`src/rtl/quad_pkg.sv`:
```
// Shared types and constants for the SIA/SIB quadrature pulse generator.
package quad_pkg;

    typedef enum logic [2:0] {
        IDLE,
        PH1,
        PH2,
        PH3,
        PH4,
        GAPW,
        FIN
    } state_t;

    localparam int unsigned QUARTER_DEF = 4;
    localparam int unsigned GAP_DEF     = 0;

    // {SIA,SIB} after each of the four transitions of one detent
    localparam logic [1:0] PAT_RIGHT [4] = '{2'b10, 2'b11, 2'b01, 2'b00};
    localparam logic [1:0] PAT_LEFT  [4] = '{2'b01, 2'b11, 2'b10, 2'b00};

    function automatic logic [1:0] phase_pat(input logic dir, input logic [1:0] idx);
        return dir ? PAT_LEFT[idx] : PAT_RIGHT[idx];
    endfunction

endpackage

```
`src/rtl/phase_timer.sv`:
```
// Loadable down-counter; tc is high during the last clock of a loaded interval.
module phase_timer #(
    parameter int unsigned W = 3
) (
    input  logic         clk,
    input  logic         rst_n,
    input  logic         load,
    input  logic [W-1:0] load_val,
    output logic         tc
);

    logic [W-1:0] cnt;

    always_ff @(posedge clk or negedge rst_n) begin
        if (!rst_n) begin
            cnt <= '0;
        end else if (load) begin
            cnt <= load_val;
        end else if (cnt != '0) begin
            cnt <= cnt - 1'b1;
        end
    end

    // Loading L on an edge makes tc high on the cycle before edge +L
    assign tc = (cnt == W'(1));

endmodule

```
`src/rtl/quad_pulse_gen.sv`:
```
// Quadrature pulse generator: emits COUNT detents on SIA/SIB in direction DIR.
module quad_pulse_gen
    import quad_pkg::*;
#(
    parameter int unsigned QUARTER = QUARTER_DEF,
    parameter int unsigned GAP     = GAP_DEF,
    parameter int unsigned CW      = 7
) (
    input  logic          CLK,
    input  logic          RST_N,
    input  logic          START,
    input  logic          DIR,
    input  logic [CW-1:0] COUNT,
    input  logic          ABORT,
    output logic          SIA,
    output logic          SIB,
    output logic          BUSY,
    output logic          DONE,
    output logic [CW-1:0] SENT
);

    localparam int unsigned TMAX = (QUARTER > GAP) ? QUARTER : GAP;
    localparam int unsigned TW   = $clog2(TMAX + 1);

    state_t        state;
    logic          dir_q;
    logic [CW-1:0] count_q;
    logic          abort_q;

    logic          tc;
    logic          tload;
    logic [TW-1:0] tval;
    logic          last;

    always_comb begin
        tload = ((state == IDLE) && START && (COUNT != '0))
              || (tc && (state inside {PH1, PH2, PH3, PH4, GAPW}));
        tval  = ((state == PH4) && (GAP != 0)) ? TW'(GAP) : TW'(QUARTER);
        // ABORT is also honoured on the decision edge itself, not only once latched
        last  = (SENT == count_q) || abort_q || ABORT;
    end

    phase_timer #(
        .W(TW)
    ) u_timer (
        .clk     (CLK),
        .rst_n   (RST_N),
        .load    (tload),
        .load_val(tval),
        .tc      (tc)
    );

    always_ff @(posedge CLK or negedge RST_N) begin
        if (!RST_N) begin
            state   <= IDLE;
            SIA     <= 1'b0;
            SIB     <= 1'b0;
            BUSY    <= 1'b0;
            DONE    <= 1'b0;
            SENT    <= '0;
            dir_q   <= 1'b0;
            count_q <= '0;
            abort_q <= 1'b0;
        end else begin
            if ((state != IDLE) && ABORT) begin
                abort_q <= 1'b1;
            end
            case (state)
                IDLE: begin
                    DONE <= 1'b0;
                    if (START) begin
                        dir_q   <= DIR;
                        count_q <= COUNT;
                        abort_q <= 1'b0;
                        BUSY    <= 1'b1;
                        SENT    <= '0;
                        if (COUNT != '0) begin
                            {SIA, SIB} <= phase_pat(DIR, 2'd0);
                            state      <= PH1;
                        end else begin
                            state <= FIN;
                        end
                    end
                end
                PH1: if (tc) begin
                    {SIA, SIB} <= phase_pat(dir_q, 2'd1);
                    state      <= PH2;
                end
                PH2: if (tc) begin
                    {SIA, SIB} <= phase_pat(dir_q, 2'd2);
                    state      <= PH3;
                end
                PH3: if (tc) begin
                    {SIA, SIB} <= phase_pat(dir_q, 2'd3);
                    SENT       <= SENT + 1'b1;
                    state      <= PH4;
                end
                PH4, GAPW: if (tc) begin
                    if ((state == PH4) && (GAP != 0)) begin
                        state <= GAPW;
                    end else if (last) begin
                        state <= FIN;
                        DONE  <= 1'b1;
                        BUSY  <= 1'b0;
                    end else begin
                        {SIA, SIB} <= phase_pat(dir_q, 2'd0);
                        state      <= PH1;
                    end
                end
                FIN: begin
                    // COUNT=0 arrives here with DONE low and spends one busy cycle first
                    if (DONE) begin
                        DONE  <= 1'b0;
                        state <= IDLE;
                    end else begin
                        DONE <= 1'b1;
                        BUSY <= 1'b0;
                    end
                end
                default: state <= IDLE;
            endcase
        end
    end

endmodule

```
`config.mk`:
```
export PLATFORM = asap7
export DESIGN_NAME = quad_pulse_gen
export DESIGN_NICKNAME = d
export VERILOG_FILES = /design/src/rtl/quad_pkg.sv /design/src/rtl/phase_timer.sv /design/src/rtl/quad_pulse_gen.sv
export SDC_FILE = /design/constraint.sdc
export NUM_CORES = 1
export LEC_CHECK = 0
export BUFFER_PORTS_ARGS = -buffer_cell BUFx2_ASAP7_75t_R
export CAP_MARGIN = 20
export CORE_MARGIN = 1
export CORE_UTILIZATION = 40
export CORNER = TC
export CTS_CLUSTER_DIAMETER = 40
export DETAILED_ROUTE_END_ITERATION = 10
export HOLD_SLACK_MARGIN = 8.0
export SLEW_MARGIN = 25
export SYNTH_ARGS = -nofsm -noshare
export SYNTH_HDL_FRONTEND = slang
export SYNTH_SLANG_ARGS = --single-unit
```
`constraint.sdc`:
```
# times in ps, capacitances in fF
create_clock -name CLK -period 230 [get_ports CLK]
set_input_delay 11.5 -clock CLK [delete_from_list [all_inputs] [get_ports CLK]]
set_output_delay 11.5 -clock CLK [all_outputs]
set_load 5 [all_outputs]
```
### Word-level counts from Yosys, hierarchy flattened

Cells that the tools add are included.
Widths: inputs -> output; s select.

| storage, ports and cells | value |
|---|---|
| bits in registers | 26 |
| input port bits | 12 |
| output and inout bits | 11 |
| logic and storage cells | 96 |

| operators by class | value |
|---|---|
| $add $sub $neg | 2 |
| eq/ne operators | 18 |
| mux-type cells | 43 |
| reduce and logical (&&, ||, !) cells | 23 |

Operators by type and width:

| cell | count |
|---|---|
| $mux 3 | 10 |
| $mux 1 | 22 |
| $ne 2x2->1 const B | 9 |
| $pmux 3 s6 | 1 |
| $mux 7 | 2 |
| $pmux 7 s2 | 1 |
| $pmux 1 s5 | 2 |
| $reduce_bool 5->1 | 2 |
| $eq 3x3->1 const B | 3 |
| $reduce_bool 3->1 | 3 |
| $reduce_and 8->1 | 1 |
| $add 7x1->7 const B | 1 |
| $eq 7x7->1 | 1 |
| $reduce_bool 7->1 | 1 |
| $eq 3x1->1 const B | 2 |
| $eq 3x2->1 const B | 2 |
| $mux 2 | 3 |
| $pmux 1 s3 | 2 |
| $reduce_and 3->1 | 2 |
| $reduce_and 6->1 | 1 |
| $reduce_and 5->1 | 1 |
| $logic_and 1x1->1 | 4 |
| $reduce_bool 2->1 | 2 |
| $logic_not 3->1 | 1 |
| 5 further kinds | 7 |

### Longest topological paths before layout

Gate-level depths: netlist of the first run.

| logic depth | value |
|---|---|
| word-level depth | 6 |
| depth in mapped cells | 6 |
| depth with buffers taken out | 5 |

### Hierarchy

Synthesis of the first run repeated with hierarchy kept, for this count alone.

| unflattened totals | value |
|---|---|
| cell total of the unflattened synthesis | 176 |
| area, all modules | 24.363 um^2 |

By module, submodules not included:

| module | times used | cells an instance | area an instance (um^2) | seq. area each (um^2) |
|---|---|---|---|---|
| quad_pulse_gen | 1 | 160 | 22.147 | 8.719 |
| phase_timer | 1 | 16 | 2.216 | 1.137 |

### Least setup slack after synthesis of the first run

OpenSTA, ideal clock, no wires.

| path | value |
|---|---|
| kind | register to register |
| start point | register u_timer.cnt[1] |
| end point | register SENT[3] |
| arrival time | 237.2 ps |
| path slack | -27.2 ps |
| stages on the path, launching flop included | 6 |
| path buffers | 0 |
| path through | DFFASRHQNx1 -> NAND2x2 -> OR5x1 -> OR3x1 -> OAI21x1 -> AND3x2 |

| between the ends | value |
|---|---|
| cells in the longest elaborated chain, start to end | 3 |

Ends and longest elaborated chain:

| element | RTL line | RTL |
|---|---|---|
| start, declared | phase_timer.sv:12 | `logic [W-1:0] cnt;` |
| start signal, assigned | phase_timer.sv:18 | `cnt <= load_val;` |
| start signal, assigned | phase_timer.sv:20 | `cnt <= cnt - 1'b1;` |
| $eq 3x1->1 | phase_timer.sv:25 | `assign tc = (cnt == W'(1));` |
| $ne 2x2->1 (no line) | -- |  |
| $reduce_and 3->1 (no line) | -- |  |
| end signal, assigned | quad_pulse_gen.sv:95 | `SENT <= SENT + 1'b1;` |
| end, declared | quad_pulse_gen.sv:19 | `output logic [CW-1:0] SENT` |

No other way between the ends.
A chain may end at the register's enable or synchronous reset.

### Final worst setup path of the first run

| path | value |
|---|---|
| start point | register state[1] |
| end point | register SENT[3] |

| between the ends | value |
|---|---|
| cells in the longest elaborated chain, start to end | 3 |
| elaborated cells between the ends (all ways) | 7 |
| those cells by class | 3 x eq/ne; 1 x mux; 3 x reduce/logical |

Ends and longest elaborated chain:

| element | RTL line | RTL |
|---|---|---|
| start, declared | quad_pulse_gen.sv:25 | `state_t state;` |
| start signal, assigned | quad_pulse_gen.sv:55 | `state <= IDLE;` |
| start signal, assigned | quad_pulse_gen.sv:79 | `state <= PH1;` |
| start signal, assigned | quad_pulse_gen.sv:81 | `state <= FIN;` |
| $eq 3x2->1 / $logic_not 3->1 (equally long branches) | quad_pulse_gen.sv:68 | `case (state)` |
| $ne 2x2->1 (no line) / $reduce_bool 2->1 (equally long branches) | -- |  |
| $reduce_and 3->1 (no line) | -- |  |

Several ways; a longest one is shown, not always the timed one.

==> results of run 1 <==
==> power by group <==
group / internal [W] / total, W / switching [W]
sequential: 0.000190 / 0.000234 / 0.0000439
clock: 0.0000155 / 0.0000577 / 0.0000422
combinational: 0.000355 / 0.000641 / 0.000286
total: 0.000561 / 0.000933 / 0.000372
==> cells by family (layout without fill, tap and decap cells) <==
group / after synthesis / in the layout / synth area share
AND/OR/NAND/NOR: 55 / 55 / 0.215
AO/OA/AOI/OAI: 53 / 53 / 0.239
buffers and inverters: 27 / 121 / 0.0698
flip-flops: 26 / 26 / 0.400
XOR/XNOR: 11 / 11 / 0.0740
other: 1 / 26 / 0.00178
==> layout make-up <==
class                   instances  area (sq um)  share of cell area
clock inverters                 1        0.0729             0.00208
repair buffers                 98          8.18               0.233
clock buffers                   3         0.219             0.00624
well taps                      56          1.63              0.0466
inverters                      19         0.904              0.0258
tie cells                      26          1.14              0.0325
flip-flops and latches         26          9.86               0.281
multi-input cells             119          13.0               0.372
==> state kept, by name (all words and copies together) (netlist names) <==
register     cells
abort_q          1
u_timer.cnt      3
BUSY             1
SIA              1
SENT             7
DONE             1
SIB              1
dir_q            1
state            3
count_q          7
==> through the flow <==
step	util	cells
after floorplan	-	198
after global placement	0.541	308
after detailed placement	0.541	308
after CTS	0.594	347
after global routing	0.596	348
final	0.596	348
==> Yosys cell counts, drive strengths merged <==
cell type	n	area share
AND2	7	0.027
AND3	11	0.040
AND4	2	0.0089
AND5	1	0.0047
AO21	18	0.064
AO221	2	0.012
AO32	2	0.0095
AOI21	6	0.028
AOI211	1	0.0071
AOI22	1	0.0059
BUF	8	0.034
DFFASRHQN	26	0.40
INV	19	0.036
NAND2	6	0.028
NOR2	13	0.049
OA21	9	0.037
OA211	5	0.024
OA31	1	0.0089
OA33	3	0.018
OAI21	4	0.019
OAI22	1	0.0059
OR2	5	0.018
OR3	4	0.014
OR4	5	0.021
OR5	1	0.0047
TIEHI	1	0.0018
XNOR2	11	0.074
==> layout by cell type (no fill, tap or decap), types with 2 or more instances in the layout <==
master / Yosys / layout
BUFx3: 2 / 41
OR2x2: 5 / 5
AND3x1: 9 / 9
AND2x2: 6 / 6
NOR2x1: 12 / 12
BUFx6f: 3 / 6
OA33x2: 3 / 3
AOI21x1: 6 / 6
XNOR2x1: 4 / 4
NAND2x1: 3 / 3
INVx1: 17 / 16
NAND2x2: 3 / 3
AO21x1: 18 / 18
TIEHIx1: 1 / 26
OA21x2: 9 / 9
OAI21x1: 4 / 4
AO221x1: 2 / 2
XNOR2x2: 7 / 7
INVx2: 1 / 2
OA211x2: 5 / 5
OR4x1: 5 / 5
BUFx2: 3 / 54
AND3x2: 2 / 2
OR3x1: 4 / 4
DFFASRHQNx1: 26 / 26
==> metal layers <==
| metal | global-route usage | wire length, microns | vias to the layer above |
|---|---|---|---|
| M1 | - | - | 808 |
| M2 | 0.174 | 226 | 1139 |
| M3 | 0.137 | 262 | 90 |
| M4 | 0.0166 | 33 | 18 |
| M5 | 0.0204 | 13 | 0 |
| M6 | 0 | 0 | 0 |
| M7 | 0 | 0 | - |
==> critical path, delay by kind of cell (launching register included) <==
family	cells	cell delay, ps
buffers and inverters	1	25
AND/OR/NAND/NOR	3	133
AO/OA/AOI/OAI	1	16
flip-flops	1	69
==> worst min path at each step <==
| stage | end | slack (ps) | cells past startpoint |
|---|---|---|---|
| after floorplan | BUSY$_DFFE_PN0P_ | -10 | 0 |
| final | u_timer.cnt[2]$_DFFE_PN0P_ | 13 | 4 |
| after detailed placement | u_timer.cnt[2]$_DFFE_PN0P_ | 34 | 1 |
| after CTS | SENT[3]$_DFFE_PN0P_ | 13 | 4 |
| after global placement | u_timer.cnt[2]$_DFFE_PN0P_ | 35 | 1 |
| after global routing | SENT[3]$_DFFE_PN0P_ | 13 | 4 |
==> repair_timing <==
item	4_1_cts	5_1_grt
pin swaps	15	6
gates resized for setup	5	0
hold endpoints to repair	37	0
endpoints found under the setup margin	22	23
setup buffers	6	1
hold buffers	29	0
==> out/results.tsv, run 1 <==
metric	value	unit
cp-endpoint	SENT[3]$_DFFE_PN0P_	
die_area	97.0	sq um
syn_inst	173	
start_util	0.419	
synth_seq_cells	26	
cp.arrival	296	ps
synth.distinct_cells	37	
r2r-start	state[1]$_DFFE_PN0P_	
violations	setup timing	
fmaxAchievable	3860	MHz
maxCapViolations	0	
post-place-ws	-27.4	ps
drive_gt1_frac	0.514	
fin_ws	-28.7	ps
status	complete, but fails checks	
ant_nets	0	
grt_util_all_layers	0.0714	
grt_pass1_wl	908	microns
cts_buffer_depth	2	
power_density	26600	nW/um^2
critPathLaunch	state[1]$_DFFE_PN0P_	
path_clk_slew	46	ps
crit_required	267	ps
synth_seq_area_share	0.400	
power.leakage	28.0	nW
critical_path_class	reg -> reg	
numPortBuffers	22	
n_fill_cell	340	
yosys_warnings	1	
worst_setup_path_start_kind	flop	
root_buffer	BUFx2	
finalSetupViolCount	22	
nNetsFinal	305	
finalPower	0.000933	W
wirelength	535	microns
worstRegToRegCells	5	
cts_made_buffers	3	
area_growth	42.2	%
post_dp_cell_area	31.8	sq um
worst_pin_slew	118	ps
place_congestion	0.540	
tns	-327	ps
core	58.8	sq um
clock_latency	52	ps
finClkSkew	5.20	ps
htree_levels	1	
diodes	0	
die_h	9.85	microns
cts.sinks	26	
finalHoldViolations	0	
crit_slowest_cell	DFFASRHQNx1	
maxSlewHeadroom	0.632	
post_drt_via_cell_ratio	5.91	
dr.first_iter.drc_count	45	
drc	0	
netlist_area	24.6	sq um
grt_pass1_vias	1927	
rsz0062_at_grt	true	
r2r_end	SENT[3]$_DFFE_PN0P_	
fin_crit_sh	1.12	
dr.pass1.iters	4	
die_x	9.85	microns
grt_max_degree	27	
cpPeakStageDelay	69	ps
syn_avg_cell_area	0.142	sq um
ir_drop	5.65	mV
grt_overflow	0	
hpwl	401	microns
num_vias	2055	
fin_hold_ws	13.0	ps
wl_per_cell	1.54	microns
reg2reg_slack	-29	ps
placementRows	28	
crit_chain	BUFx6f, OR5x1, OR3x1, OAI21x1, AND3x2	
worst_setup_path_end_kind	flop	
ios	23	
fin_crit	259	ps
hold_class	in -> async	
crit_path_max_fanout	8	
cts_tree	done	
final_max_slew_viol_count	0	
design_area	35.0	sq um
No activity file was read; power rests on OpenSTA's default activity.
==> run 2, diff against run 1 <==
ABC_AREA = 1   (was unset)
==> run 2 against run 1 <==
- the flow still finishes with violations (setup timing)
- combinational power decreased by 4.8%
- via count decreased by 9.6%
- worst setup slack improved by 10 ps
- sequential power increased by 3%
- critical path depth increased by 2
- final cell count decreased by 0.29%
- clock-buffer cell count unchanged
- routed wire length decreased by 11%
- first-iteration DRC count decreased by 49%
- hold slack got worse by 1.7 ps
- critical endpoint is now SIB$_DFFE_PN0P_
- largest cell class unchanged
==> out/results.tsv, run 2 <==
metric	value	unit	change
syn_avg_cell_area	0.134	sq um	-6.0%
placementRows	28		unchanged
fin_crit	248	ps	-10.5 ps
maxSlewHeadroom	0.633		+0.000671
crit_path_max_fanout	4		-4
cts_buffer_depth	2		unchanged
grt_pass1_vias	1727		-10%
hpwl	344	microns	-14%
final_cell_mix	BUFx2 (52), BUFx3 (38), DFFASRHQNx1 (26), TIEHIx1 (26), INVx1 (22)		
crit_required	266	ps	about the same
nNetsFinal	304		-0.33%
drive_gt1_frac	0.498		-0.0154
netlist_area	23.8	sq um	-3.3%
cp.arrival	284	ps	-12 ps
finalSetupViolCount	14		-36%
worst_setup_path_start_kind	flop		
finClkSkew	5.57	ps	+0.369 ps
yosys_warnings	1		unchanged
grt_use_m3	0.122		-0.0147
die_x	9.72	microns	-1.3%
area_growth	43.9	%	
fin_hold_ws	11.4	ps	-1.67 ps
synth.distinct_cells	27		-27%
ys_async_sr_fraction	1.00		unchanged
multi_input_area	12.8	sq um	-2.0%
finalHoldViolations	0		unchanged
rsz0062_at_grt	true		
start_util	0.411		-0.00817
numPortBuffers	22		unchanged
grt_util_m2	0.141		-0.0325
power_density	26600	nW/um^2	-0.20%
fmaxAchievable	4030	MHz	+4.2%
final_max_slew_viol_count	0		unchanged
fin_cells	347		-0.29%
htree_levels	1		unchanged
post-place-ws	-18.1	ps	+9.25 ps
final_common_cell	BUFx2		
cts_made_buffers	3		unchanged
dr.first_iter.drc_count	23		-49%
hold_class	in -> reg		
fin_ws	-18.3	ps	+10.5 ps
maxCapViolations	0		unchanged
design_area	34.3	sq um	-2.1%
die_h	9.72	microns	-1.3%
diodes	0		unchanged
post_drt_via_cell_ratio	5.35		-9.4%
reg.largest.list	SENT (7), count_q (7)		
ios	23		unchanged
synth_commonest_cells	INVx1 (28), DFFASRHQNx1 (26), NAND2x1 (21)		
worst_pin_slew	118	ps	-0.215 ps
worst_setup_path_end_kind	flop		
grt_pass1_wl	768	microns	-15%
grt_util_all_layers	0.0620		-0.00948
grt_overflow	0		unchanged
n_fill_cell	334		-1.8%
power.leakage	27.5	nW	-1.6%
num_vias	1857		-9.6%
synth_seq_cells	26		unchanged
dr.pass1.iters	3		-1
yosys.area.top_type	DFFASRHQNx1		
wl_per_cell	1.37	microns	-11%
violations	setup timing		
status	complete, but fails checks		
synth.top_cell.area_share	0.414		+0.0137
cts.sinks	26		unchanged
fin_crit_sh	1.08		-0.0456
synth_area_leaders	DFFASRHQNx1 (41%), NAND2x1 (7.7%), NOR2x1 (6.2%)		
wirelength	477	microns	-11%
place_congestion	0.546		+1.2%
synth_seq_area_share	0.414		+0.0137
syn_inst	178		+2.9%
dp_cells	308		unchanged
path_clk_slew	49	ps	+2 ps
synth_ff_type	DFFASRHQNx1		
drc	0		unchanged
core	58.0	sq um	-1.4%
critical_path_class	reg -> reg		
ff_latch_area	9.86	sq um	unchanged
die_area	94.4	sq um	-2.6%
use_m4	0.0152		-0.00146
grt_max_degree	27		unchanged
tns	-133	ps	+195 ps
ant_nets	0		unchanged
clock_latency	53	ps	about the same
gr-max-usage-layer	M2		
cts_tree	done		
root_buffer	BUFx2		
post-synth-top-count-cell	INVx1		
reg2reg_slack	-18	ps	+10 ps
post_dp_cell_area	30.7	sq um	-3.6%
ir_drop	5.17	mV	-8.4%
run 2: final cells by class:
class | instances | area share
tap | 56 | 0.0476
multi-input combinational | 117 | 0.372
timing repair buffer | 89 | 0.210
sequential | 26 | 0.287
clock inverter | 1 | 0.00213
tie | 26 | 0.0332
inverter | 29 | 0.0412
clock buffer | 3 | 0.00638
run 2: final timing paths:
kind	from	endpoint	cells after the start
setup / recovery	SENT[2]$_DFFE_PN0P_	SIB$_DFFE_PN0P_	7
hold / removal	DIR	dir_q$_DFFE_PN0P_	5
setup reg to reg	SENT[2]$_DFFE_PN0P_	SIB$_DFFE_PN0P_	7
hold reg to reg	BUSY$_DFFE_PN0P_	BUSY$_DFFE_PN0P_	1
max in group asynchronous	RST_N	dir_q$_DFFE_PN0P_	4
min in group asynchronous	RST_N	SIA$_DFFE_PN0P_	4
run 2: worst max-delay path: stages (launching register included):
cell and delay (ps):
DFFASRHQNx1 84, XNOR2x2 38, NAND3x1 12, OAI21x1 23
NAND2x1 21, NAND2x2 23, NOR2x1 15, AOI21x1 13
run 2: per-layer routing:
layer	vias to the layer above	wire (microns)
M4	15	31
M2	1013	188
M1	764	-
M5	0	14
M3	65	243
M7	-	0
M6	0	0
run 2: kinds of logic (layout without fill, tap and decap cells):
kind of cell	Yosys count	after routing	share of synthesized area
AOI/OAI and AO/OA	38	38	0.171
xor gates and xnor gates	7	7	0.0471
buffers and inverters	34	122	0.0771
DFF	26	26	0.414
other	1	26	0.00184
and+or+nand+nor	72	72	0.289
run 2: power breakdown:
| group | switching [W] | total (W) | internal (W) |
|---|---|---|---|
| logic | 0.000302 | 0.000610 | 0.000308 |
| registers | 0.0000417 | 0.000242 | 0.000201 |
| clock network | 0.0000436 | 0.0000592 | 0.0000155 |
run 2: repair_timing:
action                     4_1_cts  5_1_grt
setup endpoints to repair       20       19
hold endpoints to repair        39        0
hold buffers                    28        0
setup buffers                    4        3
cloned                           0        0
gates resized for setup          6        9
pin swaps                       14        8
run 2: metrics by stage:
step | total power, W | utilization
3_3_place_gp | 0.000798 | 0.529
2_1_floorplan | 0.000668 | -
4_1_cts | 0.000882 | 0.577
5_1_grt | 0.000945 | 0.592
3_5_place_dp | 0.000799 | 0.529
6_report | 0.000911 | 0.592
